This run uses the IHP SG13G2 PDK with a modified .lib file. The gates' delay, capacitance and power values were changed, so the results differ from those of the original IHP SG13G2. The other PDK files (.lef, .gds, wire RC) are unchanged.

$ cat src/rtl/mem_port_mux_pkg.sv
// Shared types for the memory-port multiplexer that sits behind the round-robin arbiter.
// Holds the transaction FSM state encoding used by the top level.
package mem_port_mux_pkg;

   localparam int unsigned STATE_WIDTH = 2;

   typedef enum logic [STATE_WIDTH-1:0] {
      ST_IDLE    = 2'd0,
      ST_ISSUE   = 2'd1,
      ST_WAIT_RD = 2'd2,
      ST_DONE    = 2'd3
   } state_e;

endpackage

$ cat src/rtl/mem_port_mux_flat_bus_sel.sv
// Picks one W-bit slice out of a flat NUM*W bus by index.
// An out-of-range index yields all zeros.
module mem_port_mux_flat_bus_sel #(
   parameter int unsigned NUM   = 4,
   parameter int unsigned IDX_W = 2,
   parameter int unsigned W     = 16
) (
   input  logic [NUM*W-1:0] iBus,
   input  logic [IDX_W-1:0] iIdx,
   output logic [W-1:0]     oData
);

   always_comb begin
      oData = '0;
      for (int unsigned k = 0; k < NUM; k++) begin
         if (iIdx == IDX_W'(k)) begin
            oData = iBus[k*W +: W];
         end
      end
   end

endmodule

$ cat src/rtl/mem_port_mux.sv
// Latches the arbiter's winning client command, runs it on the shared memory port and
// returns a one-cycle ack (plus read data) to that client; one transaction in flight.
module mem_port_mux
   import mem_port_mux_pkg::*;
#(
   parameter int unsigned NUM_PORTS       = 4,
   parameter int unsigned NUM_PORTS_WIDTH = 2,
   parameter int unsigned ADDR_WIDTH      = 16,
   parameter int unsigned DATA_WIDTH      = 32
) (
   input  logic                            iClk,
   input  logic                            iReset,
   input  logic [NUM_PORTS-1:0]            iReqValid,
   input  logic [NUM_PORTS-1:0]            iReqWrite,
   input  logic [NUM_PORTS*ADDR_WIDTH-1:0] iReqAddr,
   input  logic [NUM_PORTS*DATA_WIDTH-1:0] iReqWData,
   output logic [NUM_PORTS-1:0]            oArbRequest,
   input  logic                            iArbActive,
   input  logic [NUM_PORTS_WIDTH-1:0]      iArbSelected,
   output logic                            oArbBusy,
   output logic [NUM_PORTS-1:0]            oAck,
   output logic [DATA_WIDTH-1:0]           oRData,
   output logic                            oMemReq,
   output logic                            oMemWrite,
   output logic [ADDR_WIDTH-1:0]           oMemAddr,
   output logic [DATA_WIDTH-1:0]           oMemWData,
   input  logic                            iMemReady,
   input  logic                            iMemRValid,
   input  logic [DATA_WIDTH-1:0]           iMemRData
);

   state_e                      r_state;
   logic [NUM_PORTS_WIDTH-1:0]  r_port;
   logic                        r_write;
   logic [ADDR_WIDTH-1:0]       r_addr;
   logic [DATA_WIDTH-1:0]       r_wdata;
   logic [DATA_WIDTH-1:0]       r_rdata;
   logic                        r_mem_req;
   logic [NUM_PORTS-1:0]        r_ack;

   logic [ADDR_WIDTH-1:0]       w_sel_addr;
   logic [DATA_WIDTH-1:0]       w_sel_wdata;
   logic                        w_sel_write;
   logic [NUM_PORTS-1:0]        w_port_onehot;

   mem_port_mux_flat_bus_sel #(
      .NUM   (NUM_PORTS),
      .IDX_W (NUM_PORTS_WIDTH),
      .W     (ADDR_WIDTH)
   ) u_addr_sel (
      .iBus  (iReqAddr),
      .iIdx  (iArbSelected),
      .oData (w_sel_addr)
   );

   mem_port_mux_flat_bus_sel #(
      .NUM   (NUM_PORTS),
      .IDX_W (NUM_PORTS_WIDTH),
      .W     (DATA_WIDTH)
   ) u_wdata_sel (
      .iBus  (iReqWData),
      .iIdx  (iArbSelected),
      .oData (w_sel_wdata)
   );

   assign w_sel_write = iReqWrite[iArbSelected];

   // An out-of-range latched port decodes to no bit, which suppresses its ack.
   always_comb begin
      w_port_onehot = '0;
      for (int unsigned k = 0; k < NUM_PORTS; k++) begin
         if (r_port == NUM_PORTS_WIDTH'(k)) begin
            w_port_onehot[k] = 1'b1;
         end
      end
   end

   // Busy drops in DONE so the arbiter re-arbitrates there, with the served client masked out.
   assign oArbBusy    = ((r_state == ST_IDLE) && iArbActive) ||
                        (r_state == ST_ISSUE) || (r_state == ST_WAIT_RD);
   assign oArbRequest = iReqValid & ~((r_state == ST_DONE) ? w_port_onehot : '0);

   assign oAck      = r_ack;
   assign oRData    = r_rdata;
   assign oMemReq   = r_mem_req;
   assign oMemWrite = r_write;
   assign oMemAddr  = r_addr;
   assign oMemWData = r_wdata;

   always_ff @(posedge iClk or negedge iReset) begin
      if (!iReset) begin
         r_state   <= ST_IDLE;
         r_port    <= '0;
         r_write   <= 1'b0;
         r_addr    <= '0;
         r_wdata   <= '0;
         r_rdata   <= '0;
         r_mem_req <= 1'b0;
         r_ack     <= '0;
      end else begin
         case (r_state)
            ST_IDLE: begin
               if (iArbActive) begin
                  r_port    <= iArbSelected;
                  r_write   <= w_sel_write;
                  r_addr    <= w_sel_addr;
                  r_wdata   <= w_sel_wdata;
                  r_rdata   <= '0;
                  r_mem_req <= 1'b1;
                  r_state   <= ST_ISSUE;
               end
            end
            ST_ISSUE: begin
               if (iMemReady) begin
                  r_mem_req <= 1'b0;
                  if (r_write) begin
                     r_ack   <= w_port_onehot;
                     r_state <= ST_DONE;
                  end else begin
                     r_state <= ST_WAIT_RD;
                  end
               end
            end
            ST_WAIT_RD: begin
               if (iMemRValid) begin
                  r_rdata <= iMemRData;
                  r_ack   <= w_port_onehot;
                  r_state <= ST_DONE;
               end
            end
            ST_DONE: begin
               r_ack   <= '0;
               r_state <= ST_IDLE;
            end
            default: begin
               r_ack     <= '0;
               r_mem_req <= 1'b0;
               r_state   <= ST_IDLE;
            end
         endcase
      end
   end

endmodule
$ cat config.mk
export PLATFORM = ihp-sg13g2
export DESIGN_NAME = mem_port_mux
export DESIGN_NICKNAME = d
export VERILOG_FILES = /design/src/rtl/mem_port_mux_pkg.sv /design/src/rtl/mem_port_mux_flat_bus_sel.sv /design/src/rtl/mem_port_mux.sv
export SDC_FILE = /design/constraint.sdc
export NUM_CORES = 1
export LEC_CHECK = 0
export ABC_AREA = 1
export BUFFER_PORTS_ARGS = -buffer_cell sg13g2_buf_2
export CAP_MARGIN = 40
export CORE_UTILIZATION = 40
export DETAILED_ROUTE_END_ITERATION = 8
export LIB_FILES = /design/modified/sg13g2_stdcell_typ_1p20V_25C.lib
export PLACE_DENSITY = 0.72
export SKIP_LAST_GASP = 1
export SLEW_MARGIN = 15
export SYNTH_ARGS = -nofsm -noshare
export SYNTH_HDL_FRONTEND = slang
export SYNTH_HIERARCHICAL = 1
export SYNTH_SLANG_ARGS = --single-unit
$ cat constraint.sdc
create_clock -name iClk -period 1.4 [get_ports iClk]
set_clock_uncertainty 0.2 [all_clocks]
set_input_delay 0.14 -clock iClk [delete_from_list [all_inputs] [get_ports iClk]]
set_output_delay 0.14 -clock iClk [all_outputs]
set_load 0.02 [all_outputs]
$ cat ihp-sg13g2_excerpts/config.mk
# From ihp-sg13g2/config.mk (excerpt)
# The design's config.mk overrides what is set with ?=.
export DONT_USE_CELLS += \
sg13g2_lgcp_1 \
sg13g2_sighold \
sg13g2_slgcp_1 \
sg13g2_dfrbp_2
export CORE_MARGIN ?= 17.5
export PLACE_DENSITY ?= 0.65
export MIN_ROUTING_LAYER    ?= Metal2
export MAX_ROUTING_LAYER    ?= Metal5
$ cat ihp-sg13g2_excerpts/tech.lef
# From ihp-sg13g2/lef/sg13g2_tech.lef (excerpt)
LAYER Metal1
  TYPE ROUTING ;
  DIRECTION HORIZONTAL ;
  PITCH 0.42 ;
  WIDTH 0.16 ;
END Metal1
LAYER Metal2
  TYPE ROUTING ;
  DIRECTION VERTICAL ;
  PITCH 0.48 ;
  WIDTH 0.20 ;
END Metal2
LAYER Metal3
  TYPE ROUTING ;
  DIRECTION HORIZONTAL ;
  PITCH 0.42 ;
  WIDTH 0.20 ;
END Metal3
LAYER Metal4
  TYPE ROUTING ;
  DIRECTION VERTICAL ;
  PITCH 0.48 ;
  WIDTH 0.20 ;
END Metal4
LAYER Metal5
  TYPE ROUTING ;
  DIRECTION HORIZONTAL ;
  PITCH 0.42 ;
  WIDTH 0.20 ;
END Metal5
# From ihp-sg13g2/lef/sg13g2_stdcell.lef (excerpt)
SITE CoreSite
  CLASS CORE ;
  SIZE 0.48 BY 3.78 ;
END CoreSite
$ cat ihp-sg13g2_excerpts/setRC.tcl
# From ihp-sg13g2/setRC.tcl (excerpt)
# kohm/um and pF/um, for estimates until the routed wires are extracted.
set_layer_rc -layer Metal2 -resistance 2.53519E-03 -capacitance 1.69121E-04
set_layer_rc -layer Metal3 -resistance 1.54329E-03 -capacitance 1.82832E-04
set_layer_rc -layer Metal4 -resistance 6.31424E-04 -capacitance 1.66454E-04
set_layer_rc -layer Metal5 -resistance 6.84051E-04 -capacitance 8.57431E-05
set_wire_rc -signal -resistance 2.07259E-03 -capacitance 1.73072E-04
set_wire_rc -clock -resistance 2.48603E-03 -capacitance 1.44812E-04
$ cat ihp-sg13g2_excerpts/modified/cells.lib
/* modified .lib: these are not the original PDK's values */
/* Excerpt of the modified library that the flow read. It holds, for a selection of cell families,
   the type with the most instances after synthesis of the first run. It also covers part of the
   worst setup path after synthesis of the first run. Delay tables are given for some arcs of that
   path, cut to the rows and columns near its slews and loads. The other tables are samples, cut to
   their first index points. Everything else is left out. */
/* /design/modified/sg13g2_stdcell_typ_1p20V_25C.lib (modified) */
library (sg13g2_stdcell_typ_1p20V_25C) {
  delay_model : table_lookup;
  capacitive_load_unit (1,pf);
  leakage_power_unit : "1pW";
  time_unit : "1ns";
  voltage_unit : "1V";
  nom_voltage : 1.2;
  power_lut_template (POWER_7x7ds1) {
    variable_1 : input_transition_time;
    variable_2 : total_output_net_capacitance;
  }
  lu_table_template (TIMING_DELAY_7x7ds1) {
    variable_1 : input_net_transition;
    variable_2 : total_output_net_capacitance;
  }
  power_lut_template (passive_POWER_7x1ds1) {
    variable_1 : input_transition_time;
  }
  cell (sg13g2_a21oi_1) {
    area : 9.072;
    cell_leakage_power : 217.506;
    pin (Y) {
      direction : "output";
      function : "!((A1*A2)+B1)";
      timing () {
        related_pin : "A1";
        timing_sense : negative_unate;
        timing_type : combinational;
        cell_rise (TIMING_DELAY_7x7ds1) {
          index_1 ("0.0186, 0.0966");
          index_2 ("0.001, 0.0234");
          values ( \
            "0.0483175, 0.184064", \
            "0.0748272, 0.217497" \
          );
        }
      }
    }
    pin (A1) {
      direction : "input";
      capacitance : 0.00334545;
    }
    pin (A2) {
      direction : "input";
      capacitance : 0.00338493;
    }
    pin (B1) {
      direction : "input";
      capacitance : 0.0031949;
    }
  }
  cell (sg13g2_and2_1) {
    area : 9.072;
    cell_leakage_power : 290.357;
    pin (X) {
      direction : "output";
      function : "(A*B)";
      timing () {
        related_pin : "A";
        timing_sense : positive_unate;
        timing_type : combinational;
        cell_rise (TIMING_DELAY_7x7ds1) {
          index_1 ("0.0186, 0.0966, 0.174");
          index_2 ("0.001, 0.0234");
          values ( \
            "0.0629826, 0.128328", \
            "0.0935628, 0.159833", \
            "0.11363, 0.180685" \
          );
        }
      }
      internal_power () {
        related_pin : "B";
        rise_power (POWER_7x7ds1) {
          index_1 ("0.0186, 0.0966");
          index_2 ("0.001, 0.0234");
          values ( \
            "0.00770789, 0.00810488", \
            "0.00746471, 0.00782009" \
          );
        }
      }
    }
    pin (A) {
      direction : "input";
      capacitance : 0.0031782;
    }
    pin (B) {
      direction : "input";
      capacitance : 0.00317015;
    }
  }
  cell (sg13g2_buf_1) {
    area : 7.2576;
    pin (X) {
      direction : "output";
      function : "A";
      timing () {
        related_pin : "A";
        timing_sense : positive_unate;
        timing_type : combinational;
        cell_rise (TIMING_DELAY_7x7ds1) {
          index_1 ("0.0186, 0.0966");
          index_2 ("0.001, 0.0234");
          values ( \
            "0.0442338, 0.10263", \
            "0.0738471, 0.132813" \
          );
        }
      }
    }
    pin (A) {
      direction : "input";
      capacitance : 0.00199178;
    }
  }
  cell (sg13g2_buf_4) {
    area : 14.5152;
    pin (X) {
      direction : "output";
      function : "A";
      timing () {
        related_pin : "A";
        timing_sense : positive_unate;
        timing_type : combinational;
        cell_rise (TIMING_DELAY_7x7ds1) {
          index_1 ("0.0186, 0.0966");
          index_2 ("0.001, 0.0936, 0.156");
          values ( \
            "0.0630678, 0.13036, 0.16954", \
            "0.10018, 0.168525, 0.207501" \
          );
        }
      }
    }
    pin (A) {
      direction : "input";
      capacitance : 0.00325789;
    }
  }
  cell (sg13g2_buf_8) {
    area : 23.5872;
    cell_leakage_power : 907.424;
    pin (X) {
      direction : "output";
      function : "A";
      timing () {
        related_pin : "A";
        timing_sense : positive_unate;
        timing_type : combinational;
        cell_rise (TIMING_DELAY_7x7ds1) {
          index_1 ("0.0186, 0.0966");
          index_2 ("0.001, 0.1872");
          values ( \
            "0.0497247, 0.114553", \
            "0.0833739, 0.149249" \
          );
        }
      }
    }
    pin (A) {
      direction : "input";
      capacitance : 0.00753789;
    }
  }
  cell (sg13g2_dfrbpq_1) {
    area : 48.9888;
    cell_leakage_power : 1363.08;
    pin (Q) {
      direction : "output";
      function : "IQ";
      timing () {
        related_pin : "CLK";
        timing_sense : non_unate;
        timing_type : rising_edge;
        cell_rise (TIMING_DELAY_7x7ds1) {
          index_1 ("0.0186, 0.0966");
          index_2 ("0.001, 0.0234");
          values ( \
            "0.209458, 0.296885", \
            "0.259803, 0.348001" \
          );
        }
      }
    }
    pin (CLK) {
      direction : "input";
      capacitance : 0.00335131;
      internal_power () {
        rise_power (passive_POWER_7x1ds1) {
          index_1 ("0.0186, 0.0966, 0.174");
          values ( \
            "0.00839557, 0.00810198, 0.00812204" \
          );
        }
      }
    }
    pin (D) {
      direction : "input";
      capacitance : 0.00171774;
    }
    pin (RESET_B) {
      direction : "input";
      capacitance : 0.00615486;
    }
    ff (IQ,IQN) {
      clear : "RESET_B'";
      clocked_on : "CLK";
      next_state : "D";
    }
  }
  cell (sg13g2_inv_1) {
    area : 5.4432;
    cell_leakage_power : 163.178;
    pin (Y) {
      direction : "output";
      function : "!(A)";
      timing () {
        related_pin : "A";
        timing_sense : negative_unate;
        timing_type : combinational;
        cell_rise (TIMING_DELAY_7x7ds1) {
          index_1 ("0.0186, 0.0966, 0.174");
          index_2 ("0.001, 0.0234, 0.039");
          values ( \
            "0.0261172, 0.107819, 0.162734", \
            "0.0505884, 0.161771, 0.218874", \
            "0.0628133, 0.204508, 0.268271" \
          );
        }
      }
    }
    pin (A) {
      direction : "input";
      capacitance : 0.00372769;
    }
  }
  cell (sg13g2_mux2_1) {
    area : 18.144;
    cell_leakage_power : 342.411;
    pin (X) {
      direction : "output";
      function : "(!S*A0)+(S*A1)";
      timing () {
        related_pin : "A0";
        timing_sense : positive_unate;
        timing_type : combinational;
        cell_rise (TIMING_DELAY_7x7ds1) {
          index_1 ("0.0186, 0.0966, 0.174");
          index_2 ("0.001, 0.0234, 0.039");
          values ( \
            "0.0878716, 0.166418, 0.21579", \
            "0.127371, 0.206288, 0.255768", \
            "0.154251, 0.234161, 0.283799" \
          );
        }
      }
    }
    pin (A0) {
      direction : "input";
      capacitance : 0.00286397;
    }
    pin (A1) {
      direction : "input";
      capacitance : 0.00297115;
    }
    pin (S) {
      direction : "input";
      capacitance : 0.00520182;
    }
  }
  cell (sg13g2_nand2_1) {
    area : 7.2576;
    pin (Y) {
      direction : "output";
      function : "!(A*B)";
      timing () {
        related_pin : "A";
        timing_sense : negative_unate;
        timing_type : combinational;
        cell_rise (TIMING_DELAY_7x7ds1) {
          index_1 ("0.0186, 0.0966, 0.174");
          index_2 ("0.001, 0.0234");
          values ( \
            "0.0274888, 0.105101", \
            "0.0528838, 0.156711", \
            "0.065557, 0.197603" \
          );
        }
      }
    }
    pin (A) {
      direction : "input";
      capacitance : 0.00268391;
    }
    pin (B) {
      direction : "input";
      capacitance : 0.00276965;
    }
  }
  cell (sg13g2_nand3_1) {
    area : 9.072;
    cell_leakage_power : 108.981;
    pin (Y) {
      direction : "output";
      function : "!(A*B*C)";
      timing () {
        related_pin : "A";
        timing_sense : negative_unate;
        timing_type : combinational;
        cell_fall (TIMING_DELAY_7x7ds1) {
          index_1 ("0.0186, 0.0966");
          index_2 ("0.001, 0.0234");
          values ( \
            "0.0531548, 0.218094", \
            "0.0839989, 0.262668" \
          );
        }
      }
      internal_power () {
        related_pin : "C";
        rise_power (POWER_7x7ds1) {
          index_1 ("0.0186, 0.0966, 0.174");
          index_2 ("0.001, 0.0234");
          values ( \
            "0.00179284, 0.00180193", \
            "0.001631, 0.0017206", \
            "0.00167665, 0.0016776" \
          );
        }
      }
    }
    pin (A) {
      direction : "input";
      capacitance : 0.00267819;
    }
    pin (B) {
      direction : "input";
      capacitance : 0.00279883;
    }
    pin (C) {
      direction : "input";
      capacitance : 0.00277063;
    }
  }
  cell (sg13g2_nor2_1) {
    area : 7.2576;
    cell_leakage_power : 169.164;
    pin (Y) {
      direction : "output";
      function : "!(A+B)";
    }
    pin (A) {
      direction : "input";
      capacitance : 0.00276702;
    }
    pin (B) {
      direction : "input";
      capacitance : 0.00265634;
    }
  }
  cell (sg13g2_nor2_2) {
    area : 10.8864;
    pin (Y) {
      direction : "output";
      function : "!(A+B)";
      timing () {
        related_pin : "A";
        timing_sense : negative_unate;
        timing_type : combinational;
        cell_fall (TIMING_DELAY_7x7ds1) {
          index_1 ("0.0186, 0.0966");
          index_2 ("0.001, 0.0234");
          values ( \
            "0.0371223, 0.0797825", \
            "0.0767571, 0.144387" \
          );
        }
      }
    }
    pin (A) {
      direction : "input";
      capacitance : 0.00528102;
    }
    pin (B) {
      direction : "input";
      capacitance : 0.00509993;
    }
  }
  cell (sg13g2_o21ai_1) {
    area : 9.072;
    cell_leakage_power : 246.948;
    pin (Y) {
      direction : "output";
      function : "!((A1+A2)*B1)";
      timing () {
        related_pin : "A1";
        timing_sense : negative_unate;
        timing_type : combinational;
        cell_rise (TIMING_DELAY_7x7ds1) {
          index_1 ("0.0186, 0.0966");
          index_2 ("0.001, 0.0234");
          values ( \
            "0.0782046, 0.261644", \
            "0.111558, 0.299557" \
          );
        }
      }
    }
    pin (A1) {
      direction : "input";
      capacitance : 0.00296696;
    }
    pin (A2) {
      direction : "input";
      capacitance : 0.00293973;
    }
    pin (B1) {
      direction : "input";
      capacitance : 0.00282447;
    }
  }
}
Results with the modified .lib:
# Yosys cells after proc, flatten, opt, wreduce, memory -nomap -nowiden
# Cells that the tools add are included.
dict set report totals {
  register_bits 90
  inputBits 239
  out_inout_bits 91
  word_cells 68
}
dict set report op_classes {
  n_lt_le_gt_ge 1
  eq_ne 13
  muxes 30
  bitwise_logic 2
  n_reduce_logical 14
}
# op count
set ops {}
lappend ops {{32-bit two-way mux} 6}
lappend ops {{16-bit two-way mux} 4}
lappend ops {{32-bit case mux with 2 select lines} 1}
lappend ops {{4-bit two-way mux} 4}
lappend ops {{2-bit equality test (second input constant)} 6}
lappend ops {{4-bit case mux with 3 select lines} 1}
lappend ops {{3-bit AND reduction} 3}
lappend ops {{1-bit two-way mux} 8}
lappend ops {{2-bit != test (second input constant)} 4}
lappend ops {{2-bit case mux with 4 select lines} 1}
lappend ops {{2-bit by 1-bit equality test with 1-bit output (second input constant)} 3}
lappend ops {{2-bit zero test} 3}
lappend ops {{2-bit two-way mux} 3}
lappend ops {{4-bit bitwise AND} 1}
lappend ops {{4-bit inverter} 1}
lappend ops {{4-bit AND reduction} 1}
lappend ops {{2-bit nonzero test} 2}
lappend ops {{2-bit by 3-bit < comparator with 1-bit output (second input constant)} 1}
lappend ops {{3-bit nonzero test} 1}
lappend ops {{1-bit binary-select mux with 2-bit select} 1}
lappend ops {{1-bit logical OR} 2}
lappend ops {{1-bit case mux with 2 select lines} 1}
lappend ops {{2-bit AND reduction} 1}
lappend ops {{1-bit logical AND} 1}

# Longest topological paths before layout
# Gate-level depths: netlist of the first run.
dict set report depth {
  depth_word 5
  ltp_mapped 8
  mapped_depth_nobuf 6
}

# Modules after synthesis
# Netlist of the first run, hierarchy kept.
# mod n_inst cells_per_inst area_each_um2 seq_area_each_um2
set modules_own_cells {}
lappend modules_own_cells {mem_port_mux 1 329 6903.8 4409.0}
lappend modules_own_cells {{mem_port_mux_flat_bus_sel (u_wdata_sel)} 1 252 2776.0 0.0}
lappend modules_own_cells {{mem_port_mux_flat_bus_sel (u_addr_sel)} 1 128 1527.7 0.0}

# Worst setup path before layout of the first run
# No wires, ideal clock.
dict set report synth_timing {
  path_type {reg2out}
  startpoint {register r_state[1]}
  endpoint {output oArbBusy}
  arrival_ns 0.929
  path_slack_ns 0.131
  stages_incl_launch_ff 8
  n_path_buf 4
  cell_sequence {dfrbpq_1 -> buf_8 -> nor2_2 -> nand2_1 -> buf_1 -> buf_4 -> buf_4 -> nand3_1}
}
dict set report synth_via {
  elab_chain_cells 4
}
# element line
set synth_lines {}
lappend synth_lines {{start, declared} mem_port_mux.sv:32} ;# state_e r_state;
lappend synth_lines {{start signal, assigned} mem_port_mux.sv:92} ;# r_state <= ST_IDLE;
lappend synth_lines {{start signal, assigned} mem_port_mux.sv:110} ;# r_state <= ST_ISSUE;
lappend synth_lines {{start signal, assigned} mem_port_mux.sv:118} ;# r_state <= ST_DONE;
lappend synth_lines {{2-bit zero test} mem_port_mux.sv:79} ;# assign oArbBusy = ((r_state == ST_IDLE) && iArbActive) ||
lappend synth_lines {{1-bit logical AND} mem_port_mux.sv:79}
lappend synth_lines {{1-bit logical OR} mem_port_mux.sv:79}
lappend synth_lines {{1-bit logical OR *} mem_port_mux.sv:80} ;# (r_state == ST_ISSUE) || (r_state == ST_WAIT_RD);
lappend synth_lines {{end, declared} mem_port_mux.sv:20} ;# output logic oArbBusy,
# Every way passes the cells marked *; elsewhere a longest branch is shown, timed or not.

# Final worst setup path of the first run
dict set report layout_timing {
  startpoint {register r_state[0]}
  endpoint {output oArbRequest[2]}
}
dict set report layout_via {
  elab_chain_cells 4
}
# element line
set layout_lines {}
lappend layout_lines {{2-bit equality test} mem_port_mux.sv:81} ;# assign oArbRequest = iReqValid & ~((r_state == ST_DONE) ? w_port_onehot : '0);
lappend layout_lines {{4-bit two-way mux} mem_port_mux.sv:81}
lappend layout_lines {{4-bit inverter} mem_port_mux.sv:81}
lappend layout_lines {{4-bit bitwise AND} mem_port_mux.sv:81}
lappend layout_lines {{end, declared} mem_port_mux.sv:17} ;# output logic [NUM_PORTS-1:0] oArbRequest,
# Every way passes these cells.

# Use of the excerpt's cells after synthesis of the first run
# cell count area_um2
set synth_cells_by_type {}
lappend synth_cells_by_type {nand3_1 206 1868.8}
lappend synth_cells_by_type {and2_1 97 880.0}
lappend synth_cells_by_type {dfrbpq_1 90 4409.0}
lappend synth_cells_by_type {mux2_1 48 870.9}
lappend synth_cells_by_type {inv_1 41 223.2}
lappend synth_cells_by_type {buf_8 34 802.0}
lappend synth_cells_by_type {o21ai_1 33 299.4}
lappend synth_cells_by_type {nand2_1 24 174.2}
lappend synth_cells_by_type {buf_1 11 79.8}
lappend synth_cells_by_type {a21oi_1 9 81.6}
lappend synth_cells_by_type {nor2_1 5 36.3}
lappend synth_cells_by_type {buf_4 4 58.1}
lappend synth_cells_by_type {nor2_2 2 21.8}
lappend synth_cells_by_type {{other types (9)} 105 1402.5}
lappend synth_cells_by_type {{all cells} 709 11207.5}

# Worst setup path after synthesis of the first run, arc by arc
# No wires, ideal clock.
dict set report synth_path_start {
  path_type {reg2out}
  launch_clk_at_ns 0.0000
}
# cell pins edges input_slew_ns fanout output_load_pF arc_delay_ns out_arrival_ns
set synth_arcs {}
lappend synth_arcs {dfrbpq_1 {CLK -> Q} {rise -> rise} 0.0000 1 0.0077 0.2234 0.2234}
lappend synth_arcs {buf_8 {A -> X} {rise -> rise} 0.0573 9 0.0378 0.0793 0.3027}
lappend synth_arcs {nor2_2 {A -> Y} {rise -> fall} 0.0300 3 0.0094 0.0602 0.3629}
lappend synth_arcs {nand2_1 {A -> Y} {fall -> rise} 0.0433 1 0.0020 0.0394 0.4024}
lappend synth_arcs {buf_1 {A -> X} {rise -> rise} 0.0288 6 0.0183 0.0933 0.4956}
lappend synth_arcs {buf_4 {A -> X} {rise -> rise} 0.0744 10 0.0412 0.1192 0.6148}
lappend synth_arcs {buf_4 {A -> X} {rise -> rise} 0.0524 10 0.0363 0.1050 0.7198}
lappend synth_arcs {nand3_1 {A -> Y} {rise -> fall} 0.0477 1 0.0200 0.2089 0.9287}
dict set report synth_path_end {
  arrival_ns 0.9287
  required_ns 1.0600
  path_slack_ns 0.1313
}

Results with the modified .lib:
==> out/metrics.csv, run 1 <==
stage;metric;value;unit
worst_setup_path;Crit Path Class;flip-flop to output port;
synthesis;Syn Inst Count;709;
detailed_routing;DR pass1 iterations;4;
final_layout;register area;0.004413;sq mm
detailed_routing;Detail Route Antenna Nets;0;
min_path;min-delay worst type;input port to flip-flop;
worst_setup_path;CP Launch Type;flip-flop;
pwr;Power Dens Cells;763.1;mW/mm^2
worst_setup_path;Worst R2R End;oMemWData[10];
die;Initial Utilization;0.4128;
outcome;failing checks;fanout limit, setup timing;
final_layout;leading cell type in the layout, fill and taps excluded;buf_2;
synthesis;Syn Nets;948;
worst_setup_path;flop2flop setup slack;0.05;ns
synthesis;yosys warns;5;
worst_setup_path;Slowest cell on crit path;dfrbpq_2;
worst_setup_path;Reg2Reg Depth;6;
pwr;Pwr Total;11.99;mW
final_layout;Layout Utilization;0.5786;
sta;RSZ-0062 raised after global routing;true;
clocking;root buffer cell;buf_8;
synthesis;Synth area leader;dfrbpq_1;
worst_setup_path;Data arrival, critical path;1.09;ns
final_layout;Final Net Count;1412;
global_routing;grt ovf;0;
sta;Pins Over Slew Limit;0;
sta;period utilisation layout;1.022;
worst_setup_path;CP Cell Sequence;buf_2 -> nand2_2 -> nor2_2 -> nor2b_1 -> buf_2;
final_layout;most frequent cells in the layout;buf_2, nand3_1, and2_1, dfrbpq_1, buf_1;
sta;f_max;698.9;MHz
detailed_routing;DR vias;6570;
place;DP Wirelength;26720;um
flow_run;max-cap violation count;0;
min_path;Hold Startpoint;iReqWrite[3];
clocking;H-tree depth;4;
worst_setup_path;cell mode on critical path;buf_2;
synthesis;sequential area share after synthesis;0.3934;
die;row count;43;
synthesis;Mapped Avg Cell Area;15.81;sq um
clocking;clock buffer depth;2;
sta;Hold Fails Final Rpt;0;
clocking;Clk Latency, worst-skew pair;0.26;ns
final_layout;multi-input logic area;0.005189;sq mm
global_routing;first-pass GRT wire length;50110;um
global_routing;vias in the first global route;6956;
sta;setup ws final;-0.03075;ns
worst_setup_path;CP required;1.06;ns
die;Die Height;202.4;um
pwr;P_leak;1314;nW
synthesis;Yosys reg bits;90;
sta;pins over their fanout limit;1;
worst_setup_path;RR Startpoint;r_state[1];
place;# port buffers;329;
clocking;CTS Sinks;90;
detailed_routing;DR WL/cell;28.41;um
sta;Slew @ Worst Pin;0.2290;ns
synthesis;synthesized area;0.01121;sq mm
global_routing;antenna violations before repair;0;
worst_setup_path;CP max stage delay;0.28;ns
worst_setup_path;CP Capture Type;output port;
die;DIE AREA;0.04096;sq mm
detailed_routing;final wirelength;33440;um
synthesis;top cells by area, synth;dfrbpq_1, nand3_1, and2_1;
final_layout;# diodes;0;
min_path;Hold Crit Endpoint;oMemWrite;
die;I/O pins;330;
sta;Setup TNS Final;-0.03819;ns
detailed_routing;drt initial violations;336;
sta;min Tclk post-route;1.431;ns
final_layout;share of layout cells above drive strength 1;0.3993;
sta;final setup vio count;2;
clocking;CTS tree;built;
die;die width;202.4;um
clocking;Worst-path clk slew;0.03;ns
pwr;Worst IR Drop VDD;10.58;mV
synthesis;share of the synthesized area in the top cell type;0.3934;
outcome;status;finished, violations left;
sta;Slew HR;0.9087;
final_layout;Synth-to-Final Area Change;40.17;%
die;Core Footprint;0.02715;sq mm
synthesis;Yosys cell types;22;
min_path;Hold Crit Depth;5;
place;GP Congestion;0.6131;
clocking;Num CTS Buffers;17;
worst_setup_path;WP buf/inv;2;
worst_setup_path;CP max FO;6;
die;tap cells;0;
detailed_routing;Vias/cell;5.582;
detailed_routing;# DRC;0;
final_layout;Fillers;1473;
global_routing;pin count of the biggest net entering global routing;17;
global_routing;GRT Overall Usage;0.1075;
worst_setup_path;family with the most delay on the worst path;simple AND/OR/NAND/NOR gates;
-- how the worst max path moves through the flow --
stage | start | end | slack [ns] | cells past startpoint
2_1_floorplan | r_state[1] | oArbBusy | 0.13 | 7
3_3_place_gp | r_state[1] | oMemWData[28] | 0.07 | 5
6_report | r_state[0] | oArbRequest[2] | -0.03 | 5
4_1_cts | r_state[1] | oArbBusy | -0.03 | 6
5_1_grt | r_state[0] | oArbRequest[2] | -0.14 | 5
3_5_place_dp | r_state[1] | oRData[26] | 0.01 | 7
-- kinds of logic (layout without fill, tap and decap cells) --
family	after synthesis	count (layout)	synth area share
and+or+nand+nor	421	421	0.3497
buffers and inverters	108	576	0.1452
DFF	90	90	0.3934
muxes	48	48	0.07771
AOI/OAI and AO/OA	42	42	0.03400
-- cell usage after synthesis, drive strengths merged --
cell type and n:
a21oi 9, and2 97, buf 62, dfrbpq 90, inv 46, mux2 48, nand2 74, nand2b 2
nand3 206, nand4 32, nor2 7, nor2b 3, o21ai 33
-- where the power goes --
group,total [mW],internal [mW],switching (mW)
sequential,4.35,3.91,0.437
combinational,4.48,2.24,2.24
clock,3.16,2.34,0.825
-- registers in the layout (all words and copies together), names as in the netlist --
signal     flops
oMemWData     32
oRData        32
oMemAddr      16
oAck           4
r_port         2
r_state        2
oMemReq        1
oMemWrite      1
-- worst register-to-register path, stage delays in order, from the launching register on --
cell      delay [ns]
dfrbpq_2        0.29
nor2_2          0.10
nand2_2         0.06
buf_1           0.08
buf_4           0.11
buf_1           0.13
mux2_1          0.21
-- final cells by class --
type                       count  share of cell area
multi-input combinational    511              0.3303
inverter                      46             0.02021
clock buffer                  23             0.05325
timing repair buffer         507              0.3153
sequential                    90              0.2809
-- stage by stage --
step	setup WS (ns)	std cells	cell area, sq um	hold WS [ns]
global placement	0.06870	1108	14080	0.1402
finish	-0.03075	1177	15710	0.05674
global route	-0.1394	1177	15710	0.04809
CTS	-0.03030	1172	15590	0.01102
detailed placement	0.01128	1108	14080	0.1441
floorplan	0.1313	709	11210	0.06999
-- timing repair --
item                                   in CTS  in global routing
setup buffers                               4                  5
endpoints found under the hold margin      37                  0
hold buffers                               37                  0
pin swaps                                   3                 12
resized for setup                          11                 19
setup endpoints to repair                   6                 69
gates cloned                                0                  0
-- metal layers --
layer | wire [um] | share of wire | vias to the layer above | track usage
Metal1 | - | - | 3428 | -
Metal2 | 17030 | 0.51 | 2965 | 0.2593
Metal3 | 15260 | 0.46 | 172 | 0.1759
Metal4 | 1128 | 0.034 | 5 | 0.003884
Metal5 | 20 | 0.00060 | - | 0
Power figures use the tool's default switching activity.
==> run 2, diff against run 1 <==
- CELL_PAD_IN_SITES_DETAIL_PLACEMENT: unset -> 1
- CELL_PAD_IN_SITES_GLOBAL_PLACEMENT: unset -> 1
- CORE_UTILIZATION: 40 -> 23
- PLACE_DENSITY: 0.72 -> 0.58
Results with the modified .lib:
==> run 2 against run 1 <==
Against the previous run:
- the run still ends with fanout limit, setup timing unresolved
- critical path depth is 8 higher
- global-route usage down 3.4 points
- first-iteration DRC count fell by 15%
- critical endpoint is now r_state[1]
==> out/metrics.csv, run 2 (same netlist as run 1, synthesis figures left out) <==
stage;metric;value;unit
final_layout;Final Net Count;1423;
final_layout;leading cell type in the layout, fill and taps excluded;buf_2;
global_routing;grt ovf;0;
clocking;Num CTS Buffers;17;
sta;Hold WS;0.04339;ns
final_layout;multi-input logic area;0.005193;sq mm
detailed_routing;Detail Route Antenna Nets;0;
global_routing;Metal4 usage;0;
worst_setup_path;Data arrival, critical path;1.32;ns
detailed_routing;DR vias;6489;
pwr;clock power share;0.264;
die;tap cells;0;
pwr;Worst IR Drop VDD;13.93;mV
clocking;H-tree depth;4;
pwr;sequential share of power;0.355;
die;Die Height;255.7;um
worst_setup_path;Crit Path Class;flip-flop to flip-flop;
global_routing;antenna violations before repair;0;
worst_setup_path;CP Capture Type;flip-flop;
worst_setup_path;Worst R2R End;r_state[1];
global_routing;grt peak-use layer;Metal2;
place;DP Wirelength;31170;um
clocking;Clk Latency, worst-skew pair;0.25;ns
global_routing;vias in the first global route;7177;
clocking;clock buffer depth;2;
final_layout;most frequent cells in the layout;buf_2, nand3_1, and2_1, buf_1, dfrbpq_1;
clocking;root buffer cell;buf_8;
die;Initial Utilization;0.2320;
pwr;Power Dens Cells;770.7;mW/mm^2
clocking;CTS tree;built;
die;row count;58;
sta;period utilisation layout;1.038;
sta;setup ws final;-0.05300;ns
sta;pins over their fanout limit;1;
final_layout;final cell count without fillers;1188;
place;# port buffers;329;
sta;Slew @ Worst Pin;0.2585;ns
detailed_routing;DR pass1 iterations;4;
worst_setup_path;CP Launch Type;flip-flop;
pwr;Sw Ratio;0.2986;
sta;Hold Fails Final Rpt;0;
pwr;NetSw;3.654;mW
place;GP Congestion;0.5740;
sta;f_max;688.2;MHz
place;pre-CTS setup slack;0.01559;ns
global_routing;GRT Overall Usage;0.07369;
die;DIE AREA;0.06541;sq mm
sta;Pins Over Slew Limit;0;
sta;final setup vio count;1;
min_path;min-delay worst type;input port to async pin;
detailed_routing;Vias/cell;5.462;
place;number of instances in the placed design;1110;
pwr;Power Internal;8.578;mW
final_layout;register area;0.004413;sq mm
die;Core Footprint;0.04830;sq mm
final_layout;# diodes;0;
sta;Slew HR;0.8969;
pwr;combinational power share;0.382;
worst_setup_path;RR Startpoint;r_state[1];
outcome;failing checks;fanout limit, setup timing;
final_layout;Fillers;3551;
worst_setup_path;CP required;1.27;ns
worst_setup_path;CP max FO;3;
die;I/O pins;330;
detailed_routing;drt initial violations;287;
sta;min Tclk post-route;1.453;ns
worst_setup_path;flop2flop setup slack;-0.05;ns
flow_run;max-cap violation count;0;
final_layout;Synth-to-Final Area Change;41.64;%
clocking;Worst-path clk slew;0.03;ns
pwr;Pwr Total;12.24;mW
pwr;P_leak;3116;nW
global_routing;GR Layer Usage Metal3;0.1239;
detailed_routing;DR WL/cell;31.32;um
sta;RSZ-0062 raised after global routing;true;
detailed_routing;# DRC;0;
clocking;CTS Sinks;90;
detailed_routing;final wirelength;37210;um
outcome;status;finished, violations left;
sta;Setup TNS Final;-0.05300;ns
final_layout;share of layout cells above drive strength 1;0.4040;
worst_setup_path;Reg2Reg Depth;13;
global_routing;first-pass GRT wire length;53950;um
global_routing;Metal2 Use GR;0.1756;
global_routing;pin count of the biggest net entering global routing;17;
die;die width;255.7;um
==> run 2: per-layer routing <==
layer	part of all wire	wire length, um
Metal2	0.53	19620
Metal3	0.46	17190
Metal4	0.010	380
Metal5	0.00051	19
==> run 2: power groups by stage <==
stage | clock (mW) | combinational (mW) | sequential, mW
detailed placement | 0 | 4.37 | 4.37
CTS | 3.28 | 4.55 | 4.36
finish | 3.23 | 4.67 | 4.34
global placement | 0 | 4.34 | 4.35
floorplan | 0 | 1.76 | 4.89
global route | 3.38 | 5.05 | 4.46
==> run 2: critical path, cell delays in order (launching register included) <==
cell      delay [ns]
dfrbpq_2        0.27
buf_8           0.09
inv_8           0.03
nor2_2          0.08
buf_2           0.10
inv_4           0.04
buf_1           0.05
buf_1           0.05
buf_1           0.07
buf_1           0.07
buf_1           0.07
buf_1           0.06
buf_1           0.06
o21ai_1         0.04
==> run 2: stage by stage <==
stage / util / cell area, sq um
final: 0.3286 / 15870
after global routing: 0.3286 / 15870
after CTS: 0.3253 / 15710
after detailed placement: 0.2936 / 14180
after global placement: 0.2934 / 14170
after floorplan: - / 11210
==> run 2: layout make-up <==
type	count	area share
multi-input cells	511	0.3271
flip-flops and latches	90	0.2780
repair buffers	518	0.3211
inverters	46	0.02115
clock buffers	23	0.05269
==> run 2: how the worst max path moves through the flow <==
stage / startpoint / end / slack (ns) / depth (start not counted)
after detailed placement: r_state[1] / oRData[13] / 0.02 / 5
after CTS: r_state[0] / oArbRequest[0] / -0.01 / 6
final: r_state[1] / r_state[1] / -0.05 / 13
after floorplan: r_state[1] / oArbBusy / 0.13 / 7
after global placement: iArbSelected[0] / oMemWData[13] / 0.04 / 7
after global routing: r_state[1] / r_state[1] / -0.12 / 13
==> run 2: repair_timing <==
action / CTS / global route
endpoints found under the hold margin: 35 / 0
endpoints found under the setup margin: 6 / 46
setup buffers: 5 / 13
pin swaps: 5 / 7
hold buffers: 37 / 0
resized for setup: 14 / 15
==> run 3, diff against run 2 <==
- PLACE_DENSITY: 0.58 -> 0.65
Results with the modified .lib:
==> run 3 against run 2 <==
Against the previous run:
- the run ends with fanout limit unresolved
- highest routed layer unchanged
- sequential power about the same
- clock power about the same
- non-clock buffer count is 5 higher
- via count decreased by 0.40%
- hold slack got worse by 0.041 ns
- combinational power fell by 1%
- first-iteration DRC count fell by 5.6%
- critical path type is now flip-flop to output port
==> out/metrics.csv, run 3 (same netlist as run 1, synthesis figures left out) <==
stage;metric;value;unit
outcome;status;finished, violations left;
outcome;failing checks;fanout limit;
sta;Slew @ Worst Pin;0.2520;ns
sta;min Tclk post-route;1.399;ns
worst_setup_path;CP Capture Type;output port;
flow_run;max-cap violation count;0;
final_layout;design area;0.01601;sq mm
clocking;clock buffer depth;2;
worst_setup_path;CP max FO;6;
pwr;Sw Ratio;0.2986;
global_routing;grt ovf;0;
pwr;Pwr Total;12.18;mW
die;DIE AREA;0.06541;sq mm
detailed_routing;DR pass1 iterations;4;
die;row count;58;
die;Core Footprint;0.04830;sq mm
detailed_routing;Metal2 wire length;21050;um
sta;Hold Fails Final Rpt;0;
detailed_routing;Metal3 routed WL;16950;um
sta;Setup TNS Final;0;ns
clocking;Worst-path clk slew;0.03;ns
final_layout;multi-input logic area;0.005202;sq mm
place;placed cell area;0.01435;sq mm
die;Initial Utilization;0.2320;
detailed_routing;# DRC;0;
pwr;P_leak;3098;nW
clocking;Num CTS Buffers;17;
final_layout;# diodes;0;
final_layout;share of layout cells above drive strength 1;0.4032;
worst_setup_path;Slowest cell on crit path;dfrbpq_2;
detailed_routing;DR WL/cell;32.15;um
sta;Pins Over Slew Limit;0;
detailed_routing;highest metal used;Metal5;
sta;pins over their fanout limit;1;
die;I/O pins;330;
pwr;combinational power share;0.378;
place;GP Congestion;0.5853;
worst_setup_path;WP buf/inv;5;
die;Die Height;255.7;um
sta;Hold WS;0.002391;ns
clocking;H-tree depth;4;
final_layout;leading cell type in the layout, fill and taps excluded;buf_2;
detailed_routing;drt initial violations;271;
final_layout;Synth-to-Final Area Change;42.87;%
final_layout;most frequent cells in the layout;buf_2, nand3_1, buf_1, and2_1, dfrbpq_1;
final_layout;Final Net Count;1428;
place;# port buffers;329;
worst_setup_path;Crit Path Class;flip-flop to output port;
global_routing;antenna violations before repair;0;
sta;f_max;714.9;MHz
worst_setup_path;Data arrival, critical path;1.06;ns
clocking;root buffer cell;buf_8;
worst_setup_path;cell mode on critical path;buf_4;
global_routing;vias in the first global route;7277;
final_layout;Layout Utilization;0.3315;
clocking;CTS tree;built;
detailed_routing;Detail Route Antenna Nets;0;
final_layout;register area;0.004414;sq mm
place;DP Wirelength;32480;um
worst_setup_path;family with the most delay on the worst path;buffers and inverters;
sta;period utilisation layout;0.9991;
worst_setup_path;CP Cell Sequence;buf_4 -> nand2_2 -> buf_4 -> buf_1 -> inv_1 -> a21oi_1 -> buf_2;
worst_setup_path;flop2flop setup slack;0.01;ns
pwr;NetSw;3.637;mW
global_routing;GRT Overall Usage;0.07608;
pwr;Power Internal;8.541;mW
final_layout;Fillers;3576;
die;die width;255.7;um
worst_setup_path;CP required;1.06;ns
sta;final setup vio count;0;
sta;Slew HR;0.8995;
worst_setup_path;CP Launch Type;flip-flop;
detailed_routing;WL Metal4;342;um
min_path;min-delay worst type;input port to async pin;
global_routing;first-pass GRT wire length;55500;um
clocking;CTS Sinks;90;
pwr;sequential share of power;0.357;
pwr;clock power share;0.265;
pwr;Power Dens Cells;760.7;mW/mm^2
detailed_routing;DR vias;6463;
pwr;Worst IR Drop VDD;9.652;mV
sta;RSZ-0062 raised after global routing;true;
clocking;Clk Latency, worst-skew pair;0.24;ns
worst_setup_path;CP max stage delay;0.27;ns
die;tap cells;0;
detailed_routing;final wirelength;38350;um
detailed_routing;Vias/cell;5.417;
global_routing;pin count of the biggest net entering global routing;17;
-- run 3: cell types whose count changed in the layout (fill, tap and decap cells not counted), moves of 2 or more --
cell / before / now
inv_4: 3 / 1
buf_1: 92 / 99
buf_8: 18 / 25
inv_2: 1 / 3
buf_2: 363 / 354
-- run 3: area by class of cell --
type	count	share of cell area
clock buffer	23	0.05224
inverter	46	0.02051
multi-input combinational	511	0.3249
sequential	90	0.2757
timing repair buffer	523	0.3267
-- run 3: layer usage --
layer	track usage	up-vias
Metal4	0	2
Metal1	-	3455
Metal3	0.1212	57
Metal5	0	-
Metal2	0.1898	2949
-- run 3: final timing paths --
| check | start | to | cells after the start |
|---|---|---|---|
| setup reg to reg | r_state[0] | oMemReq | 10 |
| hold / removal | iReset | oMemWData[26] | 1 |
| setup / recovery | r_state[0] | oArbRequest[0] | 7 |
| max in group asynchronous | iReset | oMemWData[13] | 2 |
| hold reg to reg | oMemReq | oMemReq | 2 |
| min in group iClk | iReqWData[14] | oMemWData[14] | 5 |
-- run 3: through the flow --
stage / cells / worst slack [ns]
final: 1193 / 0.001281
after CTS: 1183 / -0.02365
after floorplan: 709 / 0.1313
after global placement: 1117 / -0.1140
after global routing: 1193 / -0.09353
after detailed placement: 1119 / -0.1249
-- run 3: timing repair --
item                       CTS  global route
gates cloned                 0             0
hold endpoints to repair    35             0
setup endpoints to repair    9            43
resized for setup           15            11
hold buffers                37             0
pin swaps                    3             5
setup buffers                4            10
-- run 3: power groups by stage --
stage,clock network (mW),registers (mW),logic [mW]
after floorplan,0,4.89,1.76
after global placement,0,4.36,4.30
after detailed placement,0,4.37,4.36
after CTS,3.29,4.37,4.53
after global routing,3.40,4.46,4.99
final,3.23,4.35,4.61
